File: src/rtl/keypoint_stream_ctrl.sv
// Screens FAST corners by border margin and per-frame cap, queues them in a FWFT FIFO, reports frame stats.
// corner_in -> kp_valid is 1 clk; kp_ready low holds the head, and a full FIFO without a pop drops the keypoint.
module keypoint_stream_ctrl #(
  parameter int IMG_WIDTH  = 1280,
  parameter int IMG_HEIGHT = 720,
  parameter int COORD_W    = 11,
  parameter int BORDER     = 15,
  parameter int MAX_KP     = 1023,
  parameter int FIFO_DEPTH = 16
) (
  input  logic                          clk,
  input  logic                          rst_n,
  input  logic                          vde_in,
  input  logic                          vsync_in,
  input  logic                          corner_in,
  output logic                          kp_valid,
  input  logic                          kp_ready,
  output logic [COORD_W-1:0]            kp_x,
  output logic [COORD_W-1:0]            kp_y,
  output logic                          frame_done,
  output logic                          frame_truncated,
  output logic [$clog2(MAX_KP+1)-1:0]   frame_kp_count,
  output logic [15:0]                   frame_drop_count
);

  localparam int KPC_W = $clog2(MAX_KP+1);
  localparam int AW    = $clog2(FIFO_DEPTH);
  localparam int CNT_W = AW + 1;

  localparam logic [COORD_W-1:0] X_LO   = COORD_W'(BORDER);
  localparam logic [COORD_W-1:0] X_HI   = COORD_W'(IMG_WIDTH - 1 - BORDER);
  localparam logic [COORD_W-1:0] Y_LO   = COORD_W'(BORDER);
  localparam logic [COORD_W-1:0] Y_HI   = COORD_W'(IMG_HEIGHT - 1 - BORDER);
  localparam logic [COORD_W-1:0] X_LAST = COORD_W'(IMG_WIDTH - 1);
  localparam logic [COORD_W-1:0] Y_LAST = COORD_W'(IMG_HEIGHT - 1);
  localparam logic [KPC_W-1:0]   KP_CAP = KPC_W'(MAX_KP);
  localparam logic [CNT_W-1:0]   F_FULL = CNT_W'(FIFO_DEPTH);

  typedef enum logic [1:0] {S_WAIT_SOF, S_ACTIVE, S_EOF} state_t;

  state_t               state_q, state_d;
  logic                 vsync_q;
  logic [COORD_W-1:0]   x_q, x_d, y_q, y_d;
  logic [KPC_W-1:0]     kp_cnt_q, kp_cnt_d, fkc_q, fkc_d;
  logic [15:0]          drop_cnt_q, drop_cnt_d, fdc_q, fdc_d;
  logic                 done_q, done_d, trunc_q, trunc_d;

  logic [2*COORD_W-1:0] mem_q [FIFO_DEPTH];
  logic [AW-1:0]        wr_ptr_q, rd_ptr_q;
  logic [CNT_W-1:0]     cnt_q, cnt_d;
  logic [2*COORD_W-1:0] head;

  logic vsync_rise, pop, push, drop, fifo_full, in_win;

  assign vsync_rise = vsync_in & ~vsync_q;
  assign kp_valid   = (cnt_q != '0);
  assign pop        = kp_valid & kp_ready;
  assign fifo_full  = (cnt_q == F_FULL);
  assign in_win     = (x_q >= X_LO) && (x_q <= X_HI) && (y_q >= Y_LO) && (y_q <= Y_HI);

  always_comb begin
    state_d    = state_q;
    x_d        = x_q;
    y_d        = y_q;
    kp_cnt_d   = kp_cnt_q;
    drop_cnt_d = drop_cnt_q;
    done_d     = 1'b0;
    trunc_d    = trunc_q;
    fkc_d      = fkc_q;
    fdc_d      = fdc_q;
    push       = 1'b0;
    drop       = 1'b0;
    case (state_q)
      S_WAIT_SOF: begin
        if (vsync_rise) begin
          x_d = '0; y_d = '0; kp_cnt_d = '0; drop_cnt_d = '0;
          state_d = S_ACTIVE;
        end
      end
      S_ACTIVE: begin
        if (vsync_rise) begin
          // Early vsync closes the old frame; this cycle's pixel belongs to neither frame.
          done_d = 1'b1; trunc_d = 1'b1;
          fkc_d = kp_cnt_q; fdc_d = drop_cnt_q;
          x_d = '0; y_d = '0; kp_cnt_d = '0; drop_cnt_d = '0;
        end else if (vde_in) begin
          if (corner_in && in_win) begin
            if (kp_cnt_q == KP_CAP)      drop = 1'b1;
            else if (fifo_full && !pop)  drop = 1'b1;
            else                         push = 1'b1;
          end
          if (push) kp_cnt_d = kp_cnt_q + KPC_W'(1);
          if (drop && drop_cnt_q != 16'hFFFF) drop_cnt_d = drop_cnt_q + 16'd1;
          if (x_q == X_LAST) begin
            x_d = '0;
            if (y_q == Y_LAST) begin
              done_d = 1'b1; trunc_d = 1'b0;
              fkc_d = kp_cnt_d; fdc_d = drop_cnt_d;
              state_d = S_EOF;
            end else begin
              y_d = y_q + COORD_W'(1);
            end
          end else begin
            x_d = x_q + COORD_W'(1);
          end
        end
      end
      S_EOF: begin
        if (vsync_rise) begin
          x_d = '0; y_d = '0; kp_cnt_d = '0; drop_cnt_d = '0;
          state_d = S_ACTIVE;
        end else begin
          state_d = S_WAIT_SOF;
        end
      end
      default: state_d = S_WAIT_SOF;
    endcase
  end

  always_comb begin
    cnt_d = cnt_q;
    case ({push, pop})
      2'b10:   cnt_d = cnt_q + CNT_W'(1);
      2'b01:   cnt_d = cnt_q - CNT_W'(1);
      default: cnt_d = cnt_q;
    endcase
  end

  always_ff @(posedge clk) begin
    if (!rst_n) begin
      state_q    <= S_WAIT_SOF;
      vsync_q    <= 1'b0;
      x_q        <= '0;
      y_q        <= '0;
      kp_cnt_q   <= '0;
      drop_cnt_q <= '0;
      done_q     <= 1'b0;
      trunc_q    <= 1'b0;
      fkc_q      <= '0;
      fdc_q      <= '0;
      wr_ptr_q   <= '0;
      rd_ptr_q   <= '0;
      cnt_q      <= '0;
    end else begin
      state_q    <= state_d;
      vsync_q    <= vsync_in;
      x_q        <= x_d;
      y_q        <= y_d;
      kp_cnt_q   <= kp_cnt_d;
      drop_cnt_q <= drop_cnt_d;
      done_q     <= done_d;
      trunc_q    <= trunc_d;
      fkc_q      <= fkc_d;
      fdc_q      <= fdc_d;
      cnt_q      <= cnt_d;
      if (push) wr_ptr_q <= wr_ptr_q + AW'(1);
      if (pop)  rd_ptr_q <= rd_ptr_q + AW'(1);
    end
  end

  // Storage needs no reset: the head is masked until cnt_q says it holds data.
  always_ff @(posedge clk) begin
    if (push) mem_q[wr_ptr_q] <= {y_q, x_q};
  end

  assign head             = mem_q[rd_ptr_q];
  assign kp_x             = kp_valid ? head[COORD_W-1:0] : '0;
  assign kp_y             = kp_valid ? head[2*COORD_W-1:COORD_W] : '0;
  assign frame_done       = done_q;
  assign frame_truncated  = trunc_q;
  assign frame_kp_count   = fkc_q;
  assign frame_drop_count = fdc_q;

endmodule

File: config.mk
export PLATFORM = asap7
export DESIGN_NAME = keypoint_stream_ctrl
export DESIGN_NICKNAME = d
export VERILOG_FILES = /design/src/rtl/keypoint_stream_ctrl.sv
export SDC_FILE = /design/constraint.sdc
export NUM_CORES = 1
export LEC_CHECK = 0
export ABC_AREA = 0
export BUFFER_PORTS_ARGS = -buffer_cell BUFx2_ASAP7_75t_R
export CAP_MARGIN = 30
export CORE_ASPECT_RATIO = 0.9
export CORE_MARGIN = 1.2
export CORE_UTILIZATION = 42
export CORNER = BC
export DETAILED_ROUTE_END_ITERATION = 10
export PLACE_DENSITY_LB_ADDON = 0.08
export SETUP_SLACK_MARGIN = 40.0
export SLEW_MARGIN = 5
export SYNTH_ARGS = -nofsm -noshare
export SYNTH_HDL_FRONTEND = slang
export SYNTH_SLANG_ARGS = --single-unit
File: constraint.sdc
# times in ps, capacitances in fF
create_clock -name clk -period 280 [get_ports clk]
set_input_delay 56 -clock clk [delete_from_list [all_inputs] [get_ports clk]]
set_output_delay 56 -clock clk [all_outputs]
set_load 2 [all_outputs]
File: asap7_excerpts/config.mk
# Excerpt of asap7/config.mk
# The design's config.mk overrides what is set with ?=.
export DONT_USE_CELLS          = *x1p*_ASAP7* *xp*_ASAP7*
export DONT_USE_CELLS          += SDF* ICG*
export PLACE_DENSITY ?= 0.60
export MIN_ROUTING_LAYER       ?= M2
export MIN_CLK_ROUTING_LAYER   ?= M4
export MAX_ROUTING_LAYER       ?= M7
File: asap7_excerpts/tech.lef
# Excerpt of asap7/lef/asap7_tech_1x_201209.lef
LAYER M2
  TYPE ROUTING ;
  DIRECTION HORIZONTAL ;
  WIDTH 0.018 ;
  PITCH 0.045 0.036 ;
END M2
LAYER M3
  TYPE ROUTING ;
  DIRECTION VERTICAL ;
  PITCH 0.036 ;
  WIDTH 0.018 ;
END M3
LAYER M4
  TYPE ROUTING ;
  DIRECTION HORIZONTAL ;
  PITCH 0.048 ;
  WIDTH 0.024 ;
END M4
LAYER M5
  TYPE ROUTING ;
  DIRECTION VERTICAL ;
  PITCH 0.048 ;
  WIDTH 0.024 ;
END M5
LAYER M6
  TYPE ROUTING ;
  DIRECTION HORIZONTAL ;
  PITCH 0.064 ;
  WIDTH 0.032 ;
END M6
LAYER M7
  TYPE ROUTING ;
  DIRECTION VERTICAL ;
  PITCH 0.064 ;
  WIDTH 0.032 ;
  TYPE ROUTING ;
  DIRECTION VERTICAL ;
END M7
# Excerpt of asap7/lef/asap7sc7p5t_28_R_1x_220121a.lef
SITE asap7sc7p5t
  CLASS CORE ;
  SIZE 0.054 BY 0.270 ;
END asap7sc7p5t
File: asap7_excerpts/setRC.tcl
# Excerpt of asap7/setRC.tcl
# Resistance in kohm and capacitance in fF, per um of wire. Final timing uses extracted values instead.
set_layer_rc -layer M2 -resistance 4.62311E-02 -capacitance 1.84542E-01
set_layer_rc -layer M3 -resistance 3.63251E-02 -capacitance 1.53955E-01
set_layer_rc -layer M4 -resistance 2.03083E-02 -capacitance 1.89434E-01
set_layer_rc -layer M5 -resistance 1.93005E-02 -capacitance 1.71593E-01
set_layer_rc -layer M6 -resistance 1.18619E-02 -capacitance 1.76146E-01
set_layer_rc -layer M7 -resistance 1.25311E-02 -capacitance 1.47030E-01
set_wire_rc -signal -resistance 3.23151E-02 -capacitance 1.73323E-01
set_wire_rc -clock -resistance 5.13971E-02 -capacitance 1.44549E-01
File: asap7_excerpts/cells.lib
/* An excerpt, not the whole library; the values are those that the flow read. Cells: for some kinds
   of gate, the type with the most total area after synthesis of the first run. It also covers part
   of the worst setup path after layout of the first run. Delay tables are given for some arcs of
   that path, cut to the rows and columns near its slews and loads. Of an arc's conditions, only
   those that set its delay on the path are kept. Further tables are examples, with their first few
   index points only. Units and nominal conditions, the same in each file, are given once.
   Everything else is left out. */
/* asap7/lib/NLDM/asap7sc7p5t_AO_RVT_FF_nldm_211120.lib.gz */
library (asap7sc7p5t_AO_RVT_FF_nldm_211120) {
  delay_model : table_lookup;
  capacitive_load_unit (1,ff);
  leakage_power_unit : "1pW";
  time_unit : "1ps";
  voltage_unit : "1V";
  nom_temperature : 0;
  nom_voltage : 0.77;
  operating_conditions (PVT_0P77V_0C) {
    process : 1;
    temperature : 0;
    voltage : 0.77;
  }
  cell (AOI21x1_ASAP7_75t_R) {
    area : 0.11664;
    leakage_power () {
      value : 80.7926;
    }
    pin (Y) {
      direction : output;
      function : "(!A1 * !B) + (!A2 * !B)";
    }
    pin (A1) {
      direction : input;
      capacitance : 1.23979;
      rise_capacitance : 1.22328;
      fall_capacitance : 1.23979;
    }
    pin (A2) {
      direction : input;
      capacitance : 1.08977;
      rise_capacitance : 1.08884;
      fall_capacitance : 1.08977;
    }
    pin (B) {
      direction : input;
      capacitance : 1.24162;
      rise_capacitance : 1.24162;
      fall_capacitance : 1.23913;
    }
  }
}
/* asap7/lib/NLDM/asap7sc7p5t_INVBUF_RVT_FF_nldm_220122.lib.gz */
library (asap7sc7p5t_INVBUF_RVT_FF_nldm_211120) {
  lu_table_template (delay_template_7x7_x1) {
    variable_1 : input_net_transition;
    variable_2 : total_output_net_capacitance;
  }
  cell (BUFx2_ASAP7_75t_R) {
    area : 0.0729;
    pin (Y) {
      direction : output;
      function : "A";
      timing () {
        related_pin : "A";
        timing_sense : positive_unate;
        timing_type : combinational;
        cell_fall (delay_template_7x7_x1) {
          index_1 ("5, 10");
          index_2 ("1.44, 2.88, 5.76");
          values ( \
            "13.3951, 15.6055, 19.421", \
            "15.033, 17.2451, 21.0313" \
          );
        }
      }
    }
    pin (A) {
      direction : input;
      capacitance : 0.577042;
      rise_capacitance : 0.577042;
      fall_capacitance : 0.576706;
    }
  }
}
/* asap7/lib/NLDM/asap7sc7p5t_OA_RVT_FF_nldm_211120.lib.gz */
library (asap7sc7p5t_OA_RVT_FF_nldm_211120) {
  lu_table_template (delay_template_7x7_x1) {
    variable_1 : input_net_transition;
    variable_2 : total_output_net_capacitance;
  }
  cell (OA211x2_ASAP7_75t_R) {
    area : 0.11664;
    leakage_power () {
      value : 109.87;
    }
    pin (Y) {
      direction : output;
      function : "(A1 * B * C) + (A2 * B * C)";
      timing () {
        related_pin : "B";
        timing_sense : positive_unate;
        timing_type : combinational;
        when : "(A1 * A2 * C)";
        cell_fall (delay_template_7x7_x1) {
          index_1 ("5, 10");
          index_2 ("1.44, 2.88");
          values ( \
            "25.5709, 28.4498", \
            "27.1545, 30.0301" \
          );
        }
      }
    }
    pin (A1) {
      direction : input;
      capacitance : 0.541166;
      rise_capacitance : 0.536639;
      fall_capacitance : 0.541166;
    }
    pin (A2) {
      direction : input;
      capacitance : 0.570419;
      rise_capacitance : 0.570067;
      fall_capacitance : 0.570419;
    }
    pin (B) {
      direction : input;
      capacitance : 0.437017;
      rise_capacitance : 0.437017;
      fall_capacitance : 0.430291;
    }
    pin (C) {
      direction : input;
      capacitance : 0.447261;
      rise_capacitance : 0.447261;
      fall_capacitance : 0.439142;
    }
  }
  cell (OA21x2_ASAP7_75t_R) {
    area : 0.10206;
    pin (Y) {
      direction : output;
      function : "(A1 * B) + (A2 * B)";
      timing () {
        related_pin : "A2";
        timing_sense : positive_unate;
        timing_type : combinational;
        cell_fall (delay_template_7x7_x1) {
          index_1 ("10, 20");
          index_2 ("1.44, 2.88, 5.76");
          values ( \
            "18.2879, 20.7219, 24.8418", \
            "21.2878, 23.7336, 27.8441" \
          );
        }
      }
    }
    pin (A1) {
      direction : input;
      capacitance : 0.618357;
      rise_capacitance : 0.61012;
      fall_capacitance : 0.618357;
    }
    pin (A2) {
      direction : input;
      capacitance : 0.64849;
      rise_capacitance : 0.64849;
      fall_capacitance : 0.648421;
    }
    pin (B) {
      direction : input;
      capacitance : 0.636321;
      rise_capacitance : 0.636321;
      fall_capacitance : 0.629252;
    }
  }
}
/* asap7/lib/NLDM/asap7sc7p5t_SIMPLE_RVT_FF_nldm_211120.lib.gz */
library (asap7sc7p5t_SIMPLE_RVT_FF_nldm_250407) {
  lu_table_template (delay_template_7x7) {
    variable_1 : input_net_transition;
    variable_2 : total_output_net_capacitance;
  }
  cell (AND2x2_ASAP7_75t_R) {
    area : 0.08748;
    cell_leakage_power : 91.3895;
    leakage_power () {
      value : 91.3895;
    }
    pin (Y) {
      direction : output;
      function : "(A * B)";
    }
    pin (A) {
      direction : input;
      capacitance : 0.565527;
      rise_capacitance : 0.565527;
      fall_capacitance : 0.554236;
    }
    pin (B) {
      direction : input;
      capacitance : 0.577011;
      rise_capacitance : 0.576139;
      fall_capacitance : 0.577011;
    }
  }
  cell (AND3x1_ASAP7_75t_R) {
    area : 0.08748;
    pin (Y) {
      direction : output;
      function : "(A * B * C)";
      timing () {
        related_pin : "C";
        timing_sense : positive_unate;
        timing_type : combinational;
        cell_fall (delay_template_7x7) {
          index_1 ("10, 20, 40");
          index_2 ("1.44, 2.88");
          values ( \
            "15.0537, 18.5917", \
            "17.9579, 21.5274", \
            "22.0642, 25.6933" \
          );
        }
      }
    }
    pin (A) {
      direction : input;
      capacitance : 0.653322;
      rise_capacitance : 0.652422;
      fall_capacitance : 0.653322;
    }
    pin (B) {
      direction : input;
      capacitance : 0.612447;
      rise_capacitance : 0.612447;
      fall_capacitance : 0.601276;
    }
    pin (C) {
      direction : input;
      capacitance : 0.645417;
      rise_capacitance : 0.645417;
      fall_capacitance : 0.633478;
    }
  }
  cell (NAND2x1_ASAP7_75t_R) {
    area : 0.08748;
    cell_leakage_power : 73.0228;
    leakage_power () {
      value : 73.0228;
    }
    pin (Y) {
      direction : output;
      function : "(!A) + (!B)";
      timing () {
        related_pin : "B";
        timing_sense : negative_unate;
        timing_type : combinational;
        cell_fall (delay_template_7x7) {
          index_1 ("20, 40");
          index_2 ("0.72, 1.44");
          values ( \
            "7.52647, 9.95867", \
            "9.01385, 12.2779" \
          );
        }
      }
    }
    pin (A) {
      direction : input;
      capacitance : 1.07898;
      rise_capacitance : 1.07898;
      fall_capacitance : 1.04531;
    }
    pin (B) {
      direction : input;
      capacitance : 1.08055;
      rise_capacitance : 1.07894;
      fall_capacitance : 1.08055;
    }
  }
  cell (OR3x1_ASAP7_75t_R) {
    area : 0.08748;
    pin (Y) {
      direction : output;
      function : "(A) + (B) + (C)";
      timing () {
        related_pin : "C";
        timing_sense : positive_unate;
        timing_type : combinational;
        cell_fall (delay_template_7x7) {
          index_1 ("5, 10");
          index_2 ("1.44, 2.88");
          values ( \
            "22.3152, 26.5745", \
            "23.1986, 27.4568" \
          );
        }
      }
    }
    pin (A) {
      direction : input;
      capacitance : 0.653695;
      rise_capacitance : 0.653695;
      fall_capacitance : 0.652467;
    }
    pin (B) {
      direction : input;
      capacitance : 0.613187;
      rise_capacitance : 0.60146;
      fall_capacitance : 0.613187;
    }
    pin (C) {
      direction : input;
      capacitance : 0.646268;
      rise_capacitance : 0.633163;
      fall_capacitance : 0.646268;
    }
  }
}
/* asap7/lib/NLDM/asap7sc7p5t_SEQ_RVT_FF_nldm_220123.lib */
library (asap7sc7p5t_SEQ_RVT_FF_nldm_220123) {
  lu_table_template (delay_template_7x7) {
    variable_1 : input_net_transition;
    variable_2 : total_output_net_capacitance;
  }
  power_lut_template (passive_power_template_7x1) {
    variable_1 : input_transition_time;
  }
  cell (DFFHQNx1_ASAP7_75t_R) {
    area : 0.2916;
    leakage_power () {
      value : 150.698;
    }
    pin (QN) {
      direction : output;
      function : "IQN";
    }
    pin (CLK) {
      direction : input;
      capacitance : 0.52201;
      rise_capacitance : 0.517449;
      fall_capacitance : 0.52201;
      internal_power () {
        when : "(!D * !QN)";
        fall_power (passive_power_template_7x1) {
          index_1 ("5, 10");
          values ( \
            "0.729938, 0.724046" \
          );
        }
      }
    }
    pin (D) {
      direction : input;
      capacitance : 0.62135;
      rise_capacitance : 0.62135;
      fall_capacitance : 0.619256;
    }
    ff (IQN,IQNN) {
      clocked_on : "CLK";
      next_state : "!D";
    }
  }
  cell (DFFHQNx3_ASAP7_75t_R) {
    area : 0.32076;
    pin (QN) {
      direction : output;
      function : "IQN";
      timing () {
        related_pin : "CLK";
        timing_sense : non_unate;
        timing_type : rising_edge;
        cell_rise (delay_template_7x7) {
          index_1 ("10, 20");
          index_2 ("2.88, 5.76");
          values ( \
            "48.812, 53.8605", \
            "51.4006, 56.4425" \
          );
        }
      }
    }
    pin (CLK) {
      direction : input;
      capacitance : 0.522174;
      rise_capacitance : 0.518012;
      fall_capacitance : 0.522174;
    }
    pin (D) {
      direction : input;
      capacitance : 0.621641;
      rise_capacitance : 0.621641;
      fall_capacitance : 0.619516;
    }
    ff (IQN,IQNN) {
      clocked_on : "CLK";
      next_state : "!D";
    }
  }
}
Use of the excerpt's cells after synthesis of the first run

Cells by type:

| cell type        | number | area (sq um) |
|---|---|---|
| DFFHQNx1         | 448    | 130.637 |
| NAND2x1          | 325    | 28.431 |
| AOI21x1          | 218    | 25.428 |
| OA211x2          | 185    | 21.578 |
| AND2x2           | 231    | 20.208 |
| OA21x2           | 172    | 17.554 |
| BUFx2            | 200    | 14.580 |
| OR3x1            | 137    | 11.985 |
| AND3x1           | 111    | 9.710 |
| other types (28) | 507    | 41.014 |
| all cells        | 2534   | 321.124 |

Slew, load and delay along the final worst setup path of the first run

Loads are pin plus wire capacitance. Wire resistance can move a delay away from a plain table lookup.

Path kind: register to output
Clock arrival at the launching flip-flop: 75.5 ps

Arcs:

| cell type | timing arc | transitions  | wire delay to the input (ps) | slew at the input (ps) | fanout | load (fF) | arc delay (ps) | arrival at the output (ps) |
|---|---|---|---|---|---|---|---|---|
| DFFHQNx3  | CLK -> QN  | rise -> rise | 0.0                          | 14.5                   | 2      | 5.41      | 54.3           | 129.8 |
| BUFx12f   | A -> Y     | rise -> rise | 0.4                          | 26.4                   | 10     | 24.60     | 17.8           | 147.9 |
| BUFx6f    | A -> Y     | rise -> rise | 11.6                         | 41.0                   | 16     | 15.96     | 24.8           | 184.3 |
| NAND2x1   | B -> Y     | rise -> fall | 0.4                          | 21.7                   | 1      | 0.78      | 7.8            | 192.6 |
| OA211x2   | B -> Y     | fall -> fall | 0.1                          | 9.8                    | 1      | 0.74      | 25.7           | 218.3 |
| OR3x1     | C -> Y     | fall -> fall | 0.1                          | 9.7                    | 1      | 2.27      | 25.4           | 243.8 |
| AND3x1    | C -> Y     | fall -> fall | 0.5                          | 17.6                   | 1      | 1.64      | 17.7           | 262.0 |
| OA21x2    | A2 -> Y    | fall -> fall | 0.3                          | 11.7                   | 1      | 1.22      | 18.4           | 280.7 |
| BUFx2     | A -> Y     | fall -> fall | 0.2                          | 7.5                    | 1      | 2.52      | 15.7           | 296.6 |

Data arrival time: 296.8 ps
Data required time: 224.0 ps
Path slack: -72.8 ps

==> metrics.txt, run 1 <==
outcome finished with violations; failing checks setup timing; CTS root buffer BUFx8; row cnt 96; layout cell share with drive strength beyond 1 0.421; Clock Pin Slew Worst Setup and Hold Paths 14 ps; Reg2Reg Capture Point mem_q[7][18]; Setup crit end kind output pin; register area share after synthesis 0.407; Compound-Gate Fraction of Synth Area 0.227; Adder-Cell Fraction of Synth Area 0.000636; nature of the critical path startpoint register; Critical Path Fanout Max 16; Final Hold Viols 0; P&R area growth vs syn 19.0%; vias after detailed routing 23500; Max Freq 2830 MHz; Simple-Gate Fraction of Synth Area 0.268; drt first pass iters 4; post-layout util 0.508; DR WL/cell 2.84 um; reg-to-reg critical path startpoint y_q[8]; vias in the first global route 20200; n_diodes 0; Chip Height 28.6 um; hpwl dp 4.94 mm; setup_tns -1509 ps; Critical Path AT 297 ps; CTS Buf Count 25; drt via density 7.96; gr usage total 0.101; Async S/R FF share, synth 0; initial DRC count 497; # setup viols final 50; Worst R2R Path Depth 12; top cell type's share of synthesized area 0.407; R2R Setup Slk -3 ps; top cells by area, synth DFFHQNx1 41%, NAND2x1 8.9%, AOI21x1 7.9%, OA211x2 6.7%, AND2x2 6.3%; Final Slew Violations 0; die footprint 903 um2; YS warnings 1; gpl congestion 0.555; I/O pin cnt 57; Final WS setup -72.8 ps; RSZ-0062 raised after global routing true; MaxCap Viol Count 0; largest family of logic cells by synthesized area simple AND/OR/NAND/NOR gates; Post-Syn Area 321 um2; HP Class in -> reg; synthesized flop and latch total 448; Setup CP Type reg -> out; Critical Path Sink kp_x[5]; CTS tree built; clock tree buffer depth 3; H-tree levels 1; Req. time, crit path 224 ps; top post-synthesis cells by count 448 x DFFHQNx1, 325 x NAND2x1, 244 x INVx1; final critical-path required period 353 ps; Final Cycle Share 1.26; initial core utilization 0.426; core box area 753 um2; Die X 31.5 um; Peak VDD IR 6900 uV; # clock sinks 448; pre-CTS WS -14.3 ps; worst slew pin tran 114 ps; Skew-Pair Late Insertion Delay 78 ps; largest net degree at the start of global routing 70; most numerous cell in the Yosys netlist DFFHQNx1; dpl cells 2788; count of different cell masters after synthesis 37; gate count of the mapped netlist 2534; Post-Syn Area per Cell 0.127 um2; clock skew 10.5 ps; area leader, netlist DFFHQNx1; Slew HR 0.643; fin nets 2696; post-synthesis xor/xnor area fraction 0.0125; total gr overflow 0; Syn Nets 2541; final std cells w/o fill 2946; power per standard cell area 16400 nW/um2; wirelength, routed 8.36 mm; Total Power 6260 uW; # DRC 0; first-pass GRT wire length 11.6 mm; Most used DFF post-synth DFFHQNx1; port bufs 56; Leak 0.322 uW; antenna-violating nets left 0
==> cells in the final DEF, fill, tap and decap left out, drive strengths merged <==
cell type / instances
OAI22: 4
AOI221: 1
OR3: 141
AO21: 23
OAI21: 18
OA21: 172
AO31: 1
INV: 250
OR2: 20
AOI211: 2
OR5: 6
NOR3: 6
NOR2: 36
BUF: 382
XOR2: 9
XNOR2: 16
CKINVDC: 1
AOI21: 218
AO221: 7
AND2: 249
AND5: 5
OA211: 185
NAND3: 1
OA22: 1
AND3: 111
FA: 1
AO22: 3
AND4: 22
OA31: 2
NAND2: 325
AO32: 7
OR4: 32
DFFHQN: 448
==> flip-flops by register name, indices dropped and copies added, names as in the netlist, 5 cells and up, named ones only <==
register / flops
cnt_q: 5
x_q: 11
frame_kp_count: 10
kp_cnt_q: 10
mem_q: 352
y_q: 11
drop_cnt_q: 16
frame_drop_count: 16
==> worst max-delay path, cell delays in order (launching register included) <==
cell and delay, ps:
DFFHQNx3 54, BUFx12f 18, BUFx6f 25, NAND2x1 8
OA211x2 26, OR3x1 25, AND3x1 18, OA21x2 18
BUFx2 16
==> area by class of cell <==
type | count | area, um2
clock inverters | 7 | 1.02
clock buffers | 36 | 9.72
multi-input cells | 1624 | 179
repair buffers | 346 | 44.1
well taps | 241 | 7.03
inverters | 244 | 10.7
flip-flops and latches | 448 | 131
fillers | 3784 | 371
==> routing by layer <==
| layer | routed length (um) | GRT usage | part of all wire |
|---|---|---|---|
| M2 | 3720 | 0.263 | 0.45 |
| M3 | 3860 | 0.203 | 0.46 |
| M4 | 642 | 0.0144 | 0.077 |
| M5 | 131 | 0.0106 | 0.016 |
| M6 | 0 | 0 | 0 |
| M7 | 0 | 0 | 0 |
==> kinds of logic after synthesis <==
family / after synthesis
buf+inv: 464
xor+xnor: 25
flops: 448
fa+ha+maj: 1
compound gates: 644
simple gates: 952
==> per-stage QoR <==
stage / cell area [um2] / hold WS [ps]
floorplan: 332 / 35.8
finish: 382 / 8.56
detailed placement: 344 / 36.9
CTS: 368 / 1.68
global route: 382 / 3.12
global placement: 344 / 37.2
==> how the worst min path moves through the flow <==
stage | slack (ps) | end | startpoint | cells past startpoint
6_report | 9 | vsync_q | vsync_in | 3
5_1_grt | 3 | vsync_q | vsync_in | 3
4_1_cts | 2 | vsync_q | vsync_in | 3
3_5_place_dp | 37 | mem_q[7][21] | mem_q[7][21] | 1
3_3_place_gp | 37 | mem_q[7][21] | mem_q[7][21] | 1
2_1_floorplan | 36 | mem_q[7][21] | mem_q[7][21] | 1
==> report_power, final <==
group          internal [uW]  switching, uW
Combinational           1060            809
Clock                   1000            913
Sequential              2460           29.6
Total                   4510           1750
==> timing repair <==
item | in CTS | in global routing
gates resized for setup | 196 | 163
setup endpoints to repair | 434 | 446
gates cloned | 30 | 34
hold endpoints to repair | 1 | 0
setup buffers | 22 | 28
pin swaps | 72 | 60
hold buffers | 1 | 0
No activity file was read; power rests on OpenSTA's default activity.
==> inputs of run 2 (changes only) <==
- PLACE_DENSITY_LB_ADDON: 0.08 -> 0.3
==> run 2 against run 1 <==
The run still ends with setup timing unresolved. Wire length decreased by 4.7%. Via count increased by 0.47%. Critical path depth shrank 1. Highest routed layer unchanged. Clock power down 3%. Die area stayed put. Maximum frequency fell by 2.7%. Sequential power about the same. Critical endpoint is now kp_y[5]. Critical path type unchanged. Global-route usage is 0.57 points lower.
==> metrics.txt, run 2 (synthesized netlist as in run 1, its figures left out) <==
CTS root buffer BUFx8; outcome finished with violations; DR WL/cell 2.70 um; power per standard cell area 16100 nW/um2; clock skew 10.2 ps; Biggest register mem_q; P&R area growth vs syn 19.3%; drt via density 8.00; RSZ-0062 raised after global routing true; most common cell after layout, fill and taps aside DFFHQNx1; CTS tree built; # DRC 0; vias after detailed routing 23600; I/O pin cnt 57; hpwl dp 4.76 mm; Setup CP Type reg -> out; Max Freq 2760 MHz; most frequent cells in the layout 445 x DFFHQNx1, 273 x NAND2x1, 243 x INVx1; port bufs 56; Total Power 6180 uW; initial core utilization 0.426; die footprint 903 um2; worst slew pin tran 145 ps; H-tree levels 1; MaxCap Viol Count 0; vias in the first global route 20300; cell breakdown of the critical path BUFx12f > BUFx6f > OA211x2 > OR3x1 > AND3x1 > OA21x2 > BUFx2; Sw Pwr 1730 uW; Leak 0.322 uW; clock tree buffer depth 3; Slew HR 0.546; HP Class in -> reg; dpl cells 2783; Worst path top cell family by delay buffers and inverters; gpl congestion 0.550; Critical Path Fanout Max 26; CTS Buf Count 24; Chip Height 28.6 um; Req. time, crit path 224 ps; final std cells w/o fill 2947; layout cell share with drive strength beyond 1 0.426; max reg flops 352; sequential power share 0.403; Skew-Pair Late Insertion Delay 77 ps; wirelength, routed 7.97 mm; switching part of the total 0.281; drt first pass iters 4; Final WS setup -82.8 ps; slowest CP cell DFFHQNx3; final critical-path required period 363 ps; gr usage total 0.0954; antenna-violating nets left 0; Setup crit end kind output pin; pre-CTS WS -13.0 ps; # clock sinks 448; core box area 753 um2; fin nets 2696; Final Cycle Share 1.30; initial DRC count 492; first-pass GRT wire length 11.2 mm; Final Hold Viols 0; row cnt 96; largest net degree at the start of global routing 70; Critical Path AT 307 ps; post-layout util 0.509; total gr overflow 0; failing checks setup timing; clock network fraction of total power 0.301; internal power 4440 uW; Clock Pin Slew Worst Setup and Hold Paths 17 ps; n_diodes 0; # setup viols final 83; Final Slew Violations 0; nature of the critical path startpoint register; worst path buffer plus inverter count 3; Peak VDD IR 7020 uV; Die X 31.5 um; CP max stage delay 57 ps; Gate power share 0.297
[run 2: repair_timing]
action,in CTS,in global routing
hold buffers,1,1
gates cloned,26,36
resized for setup,207,207
pin swaps,87,56
setup buffers,24,33
hold endpoints to repair,1,1
setup endpoints to repair,440,447
[run 2: worst paths after layout]
| check | start | endpoint | slack [ps] | cells past startpoint |
|---|---|---|---|---|
| setup / recovery | register | kp_y[5] | -83 | 7 |
| hold reg to reg | mem_q[1][21] | mem_q[1][21] | 39 | 1 |
| setup reg to reg | y_q[3] | mem_q[7][2] | -6 | 12 |
| hold / removal | vde_in | state_q[1] | 17 | 4 |
[run 2: power by group through the flow]
stage	Combinational (uW)	Sequential [uW]	Clock, uW
final	1830	2490	1860
after global routing	1890	2490	1930
after CTS	1800	2490	1870
after detailed placement	1690	2570	0
after global placement	1680	2570	0
after floorplan	1340	2570	0
[run 2: per-stage QoR]
step | setup TNS [ps] | hold slack (ps) | cell area [um2]
3_3_place_gp | -1582 | 37.0 | 343
2_1_floorplan | -702 | 35.8 | 332
4_1_cts | -1485 | 1.14 | 367
6_report | -1720 | 17.5 | 383
5_1_grt | -2285 | 12.7 | 383
3_5_place_dp | -2033 | 37.1 | 343
[run 2: area by class of cell]
class / instances / area (um2)
clock buffers: 35 / 9.20
clock inverters: 8 / 1.33
fillers: 3576 / 370
inverters: 244 / 10.7
multi-input cells: 1624 / 180
flip-flops and latches: 448 / 131
well taps: 241 / 7.03
repair buffers: 347 / 44.2
[run 2: per-layer routing]
metal | part of all wire | vias up | track usage | wire length [um]
M3 | 0.47 | 1377 | 0.191 | 3730
M4 | 0.10 | 93 | 0.0121 | 815
M7 | 0 | - | 0 | 0
M6 | 0 | 0 | 0 | 0
M2 | 0.42 | 13400 | 0.250 | 3310
M5 | 0.013 | 0 | 0.0102 | 107
M1 | - | 8734 | - | -
[run 2: worst reg2reg max path, delay by kind of cell, from the launching register on]
kind            cells  stage delay (ps)
compound gates      2               48
buf+inv             6              108
flops               1               42
simple gates        4               77
